$ cat config.mk
export PLATFORM = ihp-sg13g2
export DESIGN_NAME = pc_sequencer_flat
export DESIGN_NICKNAME = d
export VERILOG_FILES = /design/src/rtl/pc_pkg.sv /design/src/rtl/pc_sequencer_if.sv /design/src/rtl/pc_ras.sv /design/src/rtl/pc_sequencer.sv /design/src/flat_wrapper.sv
export SDC_FILE = /design/constraint.sdc
export NUM_CORES = 1
export LEC_CHECK = 0
export BUFFER_PORTS_ARGS = -buffer_cell sg13g2_buf_2
export CORE_MARGIN = 20
export CORE_UTILIZATION = 30
export DETAILED_ROUTE_END_ITERATION = 12
export HOLD_SLACK_MARGIN = 0.15
export MAX_ROUTING_LAYER = Metal4
export SYNTH_ARGS = -nofsm -noshare
export SYNTH_HDL_FRONTEND = slang
export SYNTH_HIERARCHICAL = 1
export SYNTH_SLANG_ARGS = --single-unit
$ cat constraint.sdc
create_clock -name CLK -period 3.05 [get_ports CLK]
set_input_delay 0.4575 -clock CLK [delete_from_list [all_inputs] [get_ports CLK]]
set_output_delay 0.4575 -clock CLK [all_outputs]
set_load 0.1 [all_outputs]
$ cat src/rtl/pc_pkg.sv
// pc_pkg: shared definitions for the program-counter sequencer.
//   - default WIDTH / STEP / RAS_DEPTH values
//   - pc_sel_e: next-PC source select
//   - align_mask(): mask that clears the low log2(step) address bits
package pc_pkg;

  localparam int DEF_WIDTH     = 32;
  localparam int DEF_STEP      = 4;
  localparam int DEF_RAS_DEPTH = 4;
  localparam int MASK_W        = 64;

  typedef enum logic [2:0] {
    SEL_HOLD,
    SEL_TRAP,
    SEL_RET,
    SEL_CALL,
    SEL_JUMP,
    SEL_BRANCH,
    SEL_SEQ
  } pc_sel_e;

  // STEP is a power of two, so ~(STEP-1) keeps everything above the step bits.
  function automatic logic [MASK_W-1:0] align_mask(input int step);
    logic [MASK_W-1:0] s;
    s = MASK_W'(step);
    return ~(s - 1'b1);
  endfunction

endpackage

$ cat src/rtl/pc_sequencer_if.sv
// pc_sequencer_if: groups the sequencer's control, target and status signals.
//   master : drives startPC, stall, trap, trap_vector, ret, call, jump,
//            jump_target, branch_taken, branch_offset; observes PC, PC_plus_step
//            and the RAS status flags.
//   slave  : the sequencer side (directions reversed).
interface pc_sequencer_if #(
  parameter int WIDTH = 32
);
  logic [WIDTH-1:0] startPC;
  logic             stall;
  logic             trap;
  logic [WIDTH-1:0] trap_vector;
  logic             ret;
  logic             call;
  logic             jump;
  logic [WIDTH-1:0] jump_target;
  logic             branch_taken;
  logic [WIDTH-1:0] branch_offset;
  logic [WIDTH-1:0] PC;
  logic [WIDTH-1:0] PC_plus_step;
  logic             ras_empty;
  logic             ras_full;
  logic             ras_overflow;
  logic             ras_underflow;

  modport master (
    output startPC, stall, trap, trap_vector, ret, call, jump, jump_target,
           branch_taken, branch_offset,
    input  PC, PC_plus_step, ras_empty, ras_full, ras_overflow, ras_underflow
  );

  modport slave (
    input  startPC, stall, trap, trap_vector, ret, call, jump, jump_target,
           branch_taken, branch_offset,
    output PC, PC_plus_step, ras_empty, ras_full, ras_overflow, ras_underflow
  );
endinterface

$ cat src/rtl/pc_ras.sv
// pc_ras: circular return-address stack.
//   CLK, MasterReset_L : falling-edge clock, synchronous active-low reset
//   i_push/i_push_data : push a return address (overwrites oldest when full)
//   i_pop              : drop the top entry (no effect when empty)
//   o_top              : current top entry (pre-edge contents)
//   o_count            : number of valid entries, 0..RAS_DEPTH
//   o_empty/o_full     : decoded from o_count
//   o_overflow/o_underflow : single-cycle pulses for push-when-full / pop-when-empty
module pc_ras
  import pc_pkg::*;
#(
  parameter int WIDTH     = DEF_WIDTH,
  parameter int RAS_DEPTH = DEF_RAS_DEPTH,
  localparam int PTR_W    = $clog2(RAS_DEPTH),
  localparam int CNT_W    = PTR_W + 1
) (
  input  logic             CLK,
  input  logic             MasterReset_L,
  input  logic             i_push,
  input  logic             i_pop,
  input  logic [WIDTH-1:0] i_push_data,
  output logic [WIDTH-1:0] o_top,
  output logic [CNT_W-1:0] o_count,
  output logic             o_empty,
  output logic             o_full,
  output logic             o_overflow,
  output logic             o_underflow
);

  logic [WIDTH-1:0] r_mem [RAS_DEPTH];
  logic [PTR_W-1:0] r_ptr;    // next slot to write; top lives at r_ptr-1
  logic [CNT_W-1:0] r_count;
  logic [PTR_W-1:0] w_top_idx;

  assign w_top_idx   = r_ptr - 1'b1;
  assign o_top       = r_mem[w_top_idx];
  assign o_count     = r_count;
  assign o_empty     = (r_count == '0);
  assign o_full      = (r_count == CNT_W'(RAS_DEPTH));
  assign o_overflow  = i_push & o_full;
  assign o_underflow = i_pop & o_empty;

  // Storage carries no reset; validity is tracked by r_count alone.
  always_ff @(negedge CLK) begin
    if (MasterReset_L && i_push)
      r_mem[r_ptr] <= i_push_data;
  end

  always_ff @(negedge CLK) begin
    if (!MasterReset_L) begin
      r_ptr   <= '0;
      r_count <= '0;
    end else if (i_push) begin
      // When full the pointer still advances, so the oldest entry is reused.
      r_ptr <= r_ptr + 1'b1;
      if (!o_full)
        r_count <= r_count + 1'b1;
    end else if (i_pop && !o_empty) begin
      r_ptr   <= r_ptr - 1'b1;
      r_count <= r_count - 1'b1;
    end
  end

endmodule

$ cat src/rtl/pc_sequencer.sv
// pc_sequencer: fetch program counter with stall, trap, call/return, jump and
// PC-relative branch. State updates on the falling edge of CLK.
//   CLK, MasterReset_L : clock and synchronous active-low reset
//   bus (slave)        : startPC, stall, trap/trap_vector, ret, call, jump,
//                        jump_target, branch_taken/branch_offset in;
//                        PC, PC_plus_step and RAS status flags out
module pc_sequencer
  import pc_pkg::*;
#(
  parameter int WIDTH     = DEF_WIDTH,
  parameter int STEP      = DEF_STEP,
  parameter int RAS_DEPTH = DEF_RAS_DEPTH
) (
  input  logic           CLK,
  input  logic           MasterReset_L,
  pc_sequencer_if.slave  bus
);

  localparam int CNT_W = $clog2(RAS_DEPTH) + 1;
  localparam logic [WIDTH-1:0] STEP_W = WIDTH'(STEP);
  localparam logic [WIDTH-1:0] ALIGN  = WIDTH'(align_mask(STEP));

  logic        [WIDTH-1:0] r_pc;
  logic                    r_ovf;
  logic                    r_unf;
  logic        [WIDTH-1:0] w_pc_plus;
  logic signed [WIDTH-1:0] w_offset;
  logic        [WIDTH-1:0] w_next_pc;
  pc_sel_e                 w_sel;
  logic                    w_push;
  logic                    w_pop;
  logic        [WIDTH-1:0] w_top;
  logic        [CNT_W-1:0] w_count;
  logic                    w_empty;
  logic                    w_full;
  logic                    w_ovf_pulse;
  logic                    w_unf_pulse;

  assign w_pc_plus = r_pc + STEP_W;
  assign w_offset  = bus.branch_offset;

  always_comb begin
    w_sel = SEL_SEQ;
    if (bus.stall)             w_sel = SEL_HOLD;
    else if (bus.trap)         w_sel = SEL_TRAP;
    else if (bus.ret)          w_sel = SEL_RET;
    else if (bus.call)         w_sel = SEL_CALL;
    else if (bus.jump)         w_sel = SEL_JUMP;
    else if (bus.branch_taken) w_sel = SEL_BRANCH;
  end

  // Only the winning source touches the stack.
  assign w_push = (w_sel == SEL_CALL);
  assign w_pop  = (w_sel == SEL_RET);

  always_comb begin
    w_next_pc = w_pc_plus;
    unique case (w_sel)
      SEL_HOLD:   w_next_pc = r_pc;
      SEL_TRAP:   w_next_pc = bus.trap_vector & ALIGN;
      // Return on an empty stack falls through to the sequential address.
      SEL_RET:    w_next_pc = (w_count != '0) ? w_top : w_pc_plus;
      SEL_CALL:   w_next_pc = bus.jump_target & ALIGN;
      SEL_JUMP:   w_next_pc = bus.jump_target & ALIGN;
      SEL_BRANCH: w_next_pc = (w_pc_plus + WIDTH'(w_offset)) & ALIGN;
      SEL_SEQ:    w_next_pc = w_pc_plus;
      default:    w_next_pc = w_pc_plus;
    endcase
  end

  pc_ras #(
    .WIDTH     (WIDTH),
    .RAS_DEPTH (RAS_DEPTH)
  ) u_ras (
    .CLK           (CLK),
    .MasterReset_L (MasterReset_L),
    .i_push        (w_push),
    .i_pop         (w_pop),
    .i_push_data   (w_pc_plus),
    .o_top         (w_top),
    .o_count       (w_count),
    .o_empty       (w_empty),
    .o_full        (w_full),
    .o_overflow    (w_ovf_pulse),
    .o_underflow   (w_unf_pulse)
  );

  always_ff @(negedge CLK) begin
    if (!MasterReset_L) begin
      r_pc  <= bus.startPC;
      r_ovf <= 1'b0;
      r_unf <= 1'b0;
    end else begin
      r_pc  <= w_next_pc;
      r_ovf <= r_ovf | w_ovf_pulse;
      r_unf <= r_unf | w_unf_pulse;
    end
  end

  assign bus.PC            = r_pc;
  assign bus.PC_plus_step  = w_pc_plus;
  assign bus.ras_empty     = w_empty;
  assign bus.ras_full      = w_full;
  assign bus.ras_overflow  = r_ovf;
  assign bus.ras_underflow = r_unf;

endmodule

$ cat src/flat_wrapper.sv
// flat-port wrapper written by rule: the top's interface ports become plain ports
module pc_sequencer_flat import pc_pkg::*;
#(
  parameter int WIDTH     = DEF_WIDTH,
  parameter int STEP      = DEF_STEP,
  parameter int RAS_DEPTH = DEF_RAS_DEPTH
)
  (CLK, MasterReset_L, bus_startPC, bus_stall, bus_trap, bus_trap_vector, bus_ret, bus_call, bus_jump, bus_jump_target, bus_branch_taken, bus_branch_offset, bus_PC, bus_PC_plus_step, bus_ras_empty, bus_ras_full, bus_ras_overflow, bus_ras_underflow);
  pc_sequencer_if #(.WIDTH(WIDTH)) bus_i ();
  input  logic CLK;
  input  logic MasterReset_L;
  input wire logic [$bits(bus_i.startPC)-1:0] bus_startPC;
  input wire logic [$bits(bus_i.stall)-1:0] bus_stall;
  input wire logic [$bits(bus_i.trap)-1:0] bus_trap;
  input wire logic [$bits(bus_i.trap_vector)-1:0] bus_trap_vector;
  input wire logic [$bits(bus_i.ret)-1:0] bus_ret;
  input wire logic [$bits(bus_i.call)-1:0] bus_call;
  input wire logic [$bits(bus_i.jump)-1:0] bus_jump;
  input wire logic [$bits(bus_i.jump_target)-1:0] bus_jump_target;
  input wire logic [$bits(bus_i.branch_taken)-1:0] bus_branch_taken;
  input wire logic [$bits(bus_i.branch_offset)-1:0] bus_branch_offset;
  output wire logic [$bits(bus_i.PC)-1:0] bus_PC;
  output wire logic [$bits(bus_i.PC_plus_step)-1:0] bus_PC_plus_step;
  output wire logic [$bits(bus_i.ras_empty)-1:0] bus_ras_empty;
  output wire logic [$bits(bus_i.ras_full)-1:0] bus_ras_full;
  output wire logic [$bits(bus_i.ras_overflow)-1:0] bus_ras_overflow;
  output wire logic [$bits(bus_i.ras_underflow)-1:0] bus_ras_underflow;
  assign bus_i.startPC = bus_startPC;
  assign bus_i.stall = bus_stall;
  assign bus_i.trap = bus_trap;
  assign bus_i.trap_vector = bus_trap_vector;
  assign bus_i.ret = bus_ret;
  assign bus_i.call = bus_call;
  assign bus_i.jump = bus_jump;
  assign bus_i.jump_target = bus_jump_target;
  assign bus_i.branch_taken = bus_branch_taken;
  assign bus_i.branch_offset = bus_branch_offset;
  assign bus_PC = bus_i.PC;
  assign bus_PC_plus_step = bus_i.PC_plus_step;
  assign bus_ras_empty = bus_i.ras_empty;
  assign bus_ras_full = bus_i.ras_full;
  assign bus_ras_overflow = bus_i.ras_overflow;
  assign bus_ras_underflow = bus_i.ras_underflow;
  pc_sequencer #(.WIDTH(WIDTH), .STEP(STEP), .RAS_DEPTH(RAS_DEPTH)) u_core (.CLK(CLK), .MasterReset_L(MasterReset_L), .bus(bus_i));
endmodule
* Word level (Yosys, flattened, before mapping)
Memory sizes are Yosys's and may differ from the RTL's. Cells that the tools add are included.
Word-level totals: register bits 39, logic and storage cells 49, bits in writable memories 128, output and inout bits 68, input port bits 136, memories 1, bits in latches 0, memory bits (read-only) 0
Operators by class: shift-type cells 0, bitwise operators 4, order comparisons 0, add/subtract/negate cells 6, $mul 0, muxes and demuxes 16, reduce and logical (&&, ||, !) cells 9, equality and inequality tests 8, divide/modulo/power cells 0
Memory list:
- u_core.u_ras.r_mem | depth 4, bits a word 32, rd ports 1, clocked after memory_dff 0, wr ports 1, line pc_ras.sv:30 | logic [WIDTH-1:0] r_mem [RAS_DEPTH];
Operators with widths (count):
- $pmux W32 S5 | 1
- $mux W32 | 2
- $add A32 B3 Y32 const B | 1
- $add A32 B32 Y32 | 1
- $mux W3 | 8
- $eq A3 B3 Y1 const B | 3
- $eq A3 B2 Y1 const B | 2
- $logic_not A3 Y1 | 2
- $mux W2 | 3
- $ne A2 B2 Y1 const B | 2
- $add A3 B1 Y3 const B | 1
- $eq A3 B1 Y1 const B | 1
- $reduce_bool A3 Y1 | 1
- $sub A3 B1 Y3 const B | 1
- $add A2 B1 Y2 const B | 1
- $and A1 B1 Y1 | 2
- $logic_and A1 B1 Y1 | 2
- $mux W1 | 2
- $or A1 B1 Y1 | 2
- $reduce_and A2 Y1 | 1
- $reduce_bool A2 Y1 | 1
- $reduce_or A2 Y1 | 1
- $sub A2 B1 Y2 const B | 1
- $logic_not A1 Y1 | 1

* Depth between registers and ports, before layout
Gate-level depths: netlist (run 1).
word-level depth 10, gate-level depth with buffers 18

* Hierarchy
The synthesis (run 1) kept the hierarchy.
By module, submodules not included:
- pc_sequencer | times used 1, cells an instance 998, area each 11347.7 um^2, seq. area each 1665.6 um^2
- pc_ras | times used 1, cells an instance 358, area each 10900.9 um^2, seq. area each 6515.5 um^2

==> results.cfg, run 1 <==
[critical_path]
crit_type = flop to output pin
reg2reg_to = u_core/bus.PC[31]
arrival_ns = 3.66
reg2reg_depth = 33
critPathCaptureType = output pin
cp_max_fo = 2
reg2reg_from = u_core/bus.PC[5]
crit_path_start_kind = flop
reg2reg_setup_slack_ns = -0.53
worstPathRequired_ns = 2.59

[placement]
place_congestion = 0.677
io_buffers = 199
dp_hpwl_um = 53600
numPlacedInstances = 2040

[hold_path]
min_path_type = flop to flop
min_to = u_core/u_ras/r_mem[3][20]
min_path_cells = 1
min-delay-start = u_core/u_ras/r_mem[3][20]

[yosys]
yosys_warnings = 5
syn_area_um2 = 22200
synth_cell_types = 41
yosysTopAreaCellShare = 0.368
yosys-top-cells-area = dfrbpq_1 37%, mux2_1 13%, mux4_1 5.5%
yosys.cell_count.top_type = dfrbpq_1
netlist_top_cells_count = 167 x dfrbpq_1, 154 x mux2_1, 106 x o21ai_1
yosysTopAreaCell = dfrbpq_1
avgSynthCellArea_um2 = 16.4
ys.flop_type = dfrbpq_1
ys_seq_area_frac = 0.368
synthCells = 1356
ys_seq_elements = 167

[grt]
grt-ovfl-total = 0
grt_pass1_wl_um = 101000
grt_usage = 0.124
grt_pass1_vias = 13900
grt_max_degree = 17
antenna_found_initial = 0

[power_and_ir_drop]
p_leak_uw = 2.72
peakVddDrop_uv = 4400
power_density_nw_per_um2 = 251

[finish]
antennaDiodeCount = 0
area_growth_syn_to_layout_pct = 50.5
fin_cells = 2391
fin_nets = 2522
fill_cells = 4324
drive_gt1_frac = 0.229

[clocking]
clk_pin_slew_ns = 0.02
htreeDepth = 5
cts_tree = done
root_buffer = buf_8
clockBufferDepth = 3
clock_latency_ns = 0.41
cts_sinks = 167
cts_made_buffers = 49

[detailed_routing]
drt-initial-drc-count = 1010
drc = 0
first_pass_iters = 5
vias = 13900
routed_wl_um = 68800
viasPerCell = 5.79
wl_per_cell_um = 28.8
postRouteAntennaNets = 0

[floorplanning]
start_util = 0.305
placementRows = 71
die_w_um = 312
ios = 204
num_tap_cells = 0
die_h_um = 312
core-area_um2 = 73000
die_area_um2 = 97600

[timing]
drv_slew = 0
hold_slack_ns = 0.316
relSlewSlack = 0.731
final_hold_viol_count = 0
worst_slew_pin_slew_ns = 0.675
grt_setup_unrepaired = true
drv_fanout = 1
finClkSkew_ns = 0.0237
setup_ws_ns = -1.07
setup_viol = 56

[job]
drv_cap = 0

[status]
status = finished with violations
violations = fanout limit, setup timing
## worst max path at each step
stage / depth (start not counted) / start / endpoint / slack [ns]
floorplan: 13 / u_core/bus.PC[4] / bus_PC_plus_step[31] / -1.39
global placement: 18 / bus_branch_offset[1] / u_core/bus.PC[27] / -1.05
detailed placement: 18 / bus_branch_offset[1] / u_core/bus.PC[27] / -1.08
CTS: 12 / u_core/bus.PC[2] / bus_PC_plus_step[31] / -1.09
global route: 12 / u_core/bus.PC[5] / bus_PC_plus_step[31] / -1.21
finish: 12 / u_core/bus.PC[5] / bus_PC_plus_step[31] / -1.07
## layer usage
layer,global-route usage,vias up,routed length [um]
Metal5,-,-,0
Metal1,-,6921,-
Metal4,0.00570,0,4250
Metal2,0.223,6329,34600
Metal3,0.140,601,29900
## cell type report
type | count | area, um2 | area share
clock buffers | 49 | 1500 | 0.0449
inverters | 61 | 401 | 0.0120
clock inverters | 174 | 947 | 0.0283
multi-input cells | 996 | 12700 | 0.378
repair buffers | 777 | 8550 | 0.255
tie cells | 167 | 1210 | 0.0362
flip-flops and latches | 167 | 8220 | 0.245
## flip-flops by register name, indices dropped and copies added (netlist names)
signal	cells
u_core/bus.ras_overflow	1
u_core/bus.PC	32
u_core/u_ras/r_mem	128
u_core/u_ras/r_ptr	2
u_core/bus.ras_underflow	1
u_core/u_ras/o_count	3
## worst max-delay path: stages, from the launching register on
cell,delay (ns)
dfrbpq_2,0.19
and4_2,0.23
nand4_1,0.16
buf_4,0.13
nor3_2,0.09
and2_2,0.14
and3_2,0.15
nand2_2,0.07
nor2_2,0.09
nand2_2,0.07
xnor2_1,0.21
buf_8,0.14
buf_16,0.08
## through the flow
step | TNS (ns) | area [um2] | utilization | total power (uW) | setup slack, ns
2_1_floorplan | -33.26 | 24000 | - | 4830 | -1.39
3_3_place_gp | -40.24 | 29300 | 0.401 | 5560 | -1.05
3_5_place_dp | -44.84 | 29300 | 0.401 | 5610 | -1.08
4_1_cts | -29.61 | 33300 | 0.455 | 8320 | -1.09
5_1_grt | -37.04 | 33500 | 0.458 | 8770 | -1.21
6_report | -29.42 | 33500 | 0.458 | 8410 | -1.07
## power breakdown
| part | total [uW] | switching (uW) | internal [uW] |
|---|---|---|---|
| sequential | 3350 | 85.5 | 3260 |
| combinational | 2200 | 1220 | 981 |
| clock | 2860 | 1120 | 1740 |
## timing repair
action / CTS / global route
gates resized for setup: 103 / 41
hold buffers: 0 / 0
endpoints found under the setup margin: 62 / 66
setup buffers: 192 / 38
pin swaps: 85 / 68
## cell families (layout without fill, tap and decap cells)
family | after synthesis | after routing | synth area share
simple gates | 401 | 401 | 0.162
compound gates | 312 | 312 | 0.145
mux | 193 | 193 | 0.187
buf+inv | 191 | 1061 | 0.0795
flops | 167 | 167 | 0.368
xor+xnor | 90 | 90 | 0.0587
other cells | 2 | 167 | 0.000652
## placed cells by master, fill, tap and decap left out, types with 37 or more instances in the layout
cell type,synthesis,routed
buf_8,17,88
buf_16,2,51
buf_1,70,413
nor2_1,83,66
inv_1,62,223
mux2_1,154,154
a221oi_1,48,48
a22oi_1,37,37
dfrbpq_1,167,147
nand2_1,104,92
a21oi_1,105,80
o21ai_1,106,106
buf_2,26,241
xnor2_1,72,72
tiehi,2,167
No activity file was read; power rests on OpenSTA's default activity.
==> inputs of run 2 (changes only) <==
--- a/config.mk
+++ b/config.mk
@@ -11,6 +11,7 @@
 export DETAILED_ROUTE_END_ITERATION = 12
 export HOLD_SLACK_MARGIN = 0.15
 export MAX_ROUTING_LAYER = Metal4
+export SKIP_LAST_GASP = 1
 export SYNTH_ARGS = -nofsm -noshare
 export SYNTH_HDL_FRONTEND = slang
 export SYNTH_HIERARCHICAL = 1
==> run 2 against run 1 <==
The flow still finishes with violations (fanout limit, setup timing). First-iteration DRC count rose by 2.4%. Hold slack barely moved. Register-to-register slack got worse by 0.04 ns. Clock power barely moved. Sequential share of layout area barely moved. Critical path depth did not move. Utilization rose by 0.070 points. Combinational power barely moved. Critical endpoint unchanged.
==> results.cfg, run 2 (synthesis results as in run 1) <==
[finish]
finalCoreUtilization = 0.459
final_common_cell = buf_1
antennaDiodeCount = 0
fill_cells = 4317
final_cell_mix = 416 x buf_1, 238 x buf_2, 223 x inv_1, 167 x tiehi, 154 x mux2_1
multi_input_area_um2 = 12600
largest_register_ffs = 128
seq_area_um2 = 8220
fin_nets = 2524
fin_cells = 2393
regMostFlops = u_core/u_ras/r_mem
drive_gt1_frac = 0.228
area_growth_syn_to_layout_pct = 50.7

[critical_path]
worstPathRequired_ns = 2.59
arrival_ns = 3.66
crit_path_start_kind = flop
crit_chain = and4_2, nand4_1, buf_4, nor3_2, and2_2, and3_2, nand2_2, nor2_2, nand2_2, xnor2_1, buf_8, buf_16
cp_max_fo = 2
cp_slowest_cell = and4_2
crit_top_cell = nand2_2
critPathMaxStageDelay_ns = 0.22
critPathCaptureType = output pin
crit_type = flop to output pin

[detailed_routing]
routed_wl_um = 68900
postRouteAntennaNets = 0
drc = 0
viasPerCell = 5.77
wl_per_cell_um = 28.8
first_pass_iters = 5
drt-initial-drc-count = 1034
vias = 13800

[power_and_ir_drop]
power_density_nw_per_um2 = 251
peakVddDrop_uv = 4400
p_leak_uw = 2.72

[timing]
setup_viol = 56
worst_slew_pin_slew_ns = 0.671
grt_setup_unrepaired = true
finClkSkew_ns = 0.0231
drv_fanout = 1
final_hold_viol_count = 0
setup_ws_ns = -1.07
relSlewSlack = 0.732
fin_tns_setup_ns = -29.06
hold_slack_ns = 0.315
drv_slew = 0

[grt]
grt_max_degree = 17
grt_pass1_wl_um = 101000
grt_usage = 0.124
antenna_found_initial = 0
grt_pass1_vias = 13800
grt-ovfl-total = 0

[placement]
dp_hpwl_um = 53600
place_congestion = 0.677
io_buffers = 199
numPlacedInstances = 2040

[floorplanning]
core-area_um2 = 73000
ios = 204
num_tap_cells = 0
die_area_um2 = 97600
start_util = 0.305
placementRows = 71
die_h_um = 312
die_w_um = 312

[hold_path]
min_path_type = flop to flop

[clocking]
cts_tree = done
clock_latency_ns = 0.41
cts_made_buffers = 49
root_buffer = buf_8
clk_pin_slew_ns = 0.03
htreeDepth = 5
clockBufferDepth = 3
cts_sinks = 167
hold_buffers = 0

[job]
drv_cap = 0

[status]
violations = fanout limit, setup timing
status = finished with violations
-- run 2: changes by cell type in the layout (fill, tap and decap cells not counted) --
cell / previous run / this run
buf_1: 413 / 416
buf_4: 33 / 31
nand2_2: 16 / 17
nor2_1: 66 / 68
a21oi_2: 26 / 25
buf_8: 88 / 92
nor2_2: 20 / 18
buf_2: 241 / 238
nand2_1: 92 / 91
a21oi_1: 80 / 81
-- run 2: path summary, 6_finish.rpt --
check	start	end	slack (ns)	cells after the start
min	u_core/u_ras/r_mem[3][20]	u_core/u_ras/r_mem[3][20]	0.32	1
max reg2reg	u_core/bus.PC[3]	u_core/bus.PC[31]	-0.57	33
min reg2reg	u_core/u_ras/r_mem[3][20]	u_core/u_ras/r_mem[3][20]	0.32	1
max	u_core/bus.PC[3]	bus_PC_plus_step[31]	-1.07	12
-- run 2: cell type report --
| cell class | instances | share of cell area |
|---|---|---|
| Timing Repair Buffer | 779 | 0.257 |
| Sequential cell | 167 | 0.245 |
| Clock inverter | 174 | 0.0282 |
| Tie cell | 167 | 0.0361 |
| Multi-Input combinational cell | 996 | 0.377 |
| Clock buffer | 49 | 0.0448 |
| Inverter | 61 | 0.0120 |
-- run 2: what timing repair did --
item                       CTS  global route
setup endpoints to repair   62            66
resized for setup           96            48
hold endpoints to repair     0             0
setup buffers              192            40
pin swaps                   84            71
-- run 2: through the flow --
stage / total power (uW) / instance area (um2) / setup slack (ns)
4_1_cts: 8320 / 33200 / -1.09
6_report: 8420 / 33500 / -1.07
3_3_place_gp: 5560 / 29300 / -1.05
3_5_place_dp: 5610 / 29300 / -1.08
2_1_floorplan: 4830 / 24000 / -1.39
5_1_grt: 8780 / 33500 / -1.20
-- run 2: power breakdown --
group	switching, uW	internal [uW]	total (uW)
clock network	1120	1740	2860
registers	85.5	3260	3350
logic	1220	988	2210
total	2430	5990	8420
-- run 2: routing by layer --
layer	part of all wire	GRT usage	vias up	routed length, um
Metal2	0.51	0.223	6318	35100
Metal1	-	-	6921	-
Metal5	0	-	-	0
Metal3	0.43	0.140	580	29800
Metal4	0.058	0.00592	0	3980
-- run 2: worst max-delay path, delay by kind of cell, from the launching register on --
kind	cells	cell delay (ns)
flip-flops	1	0.19
XOR/XNOR	1	0.21
AND/OR/NAND/NOR	8	1.00
buffers and inverters	3	0.35
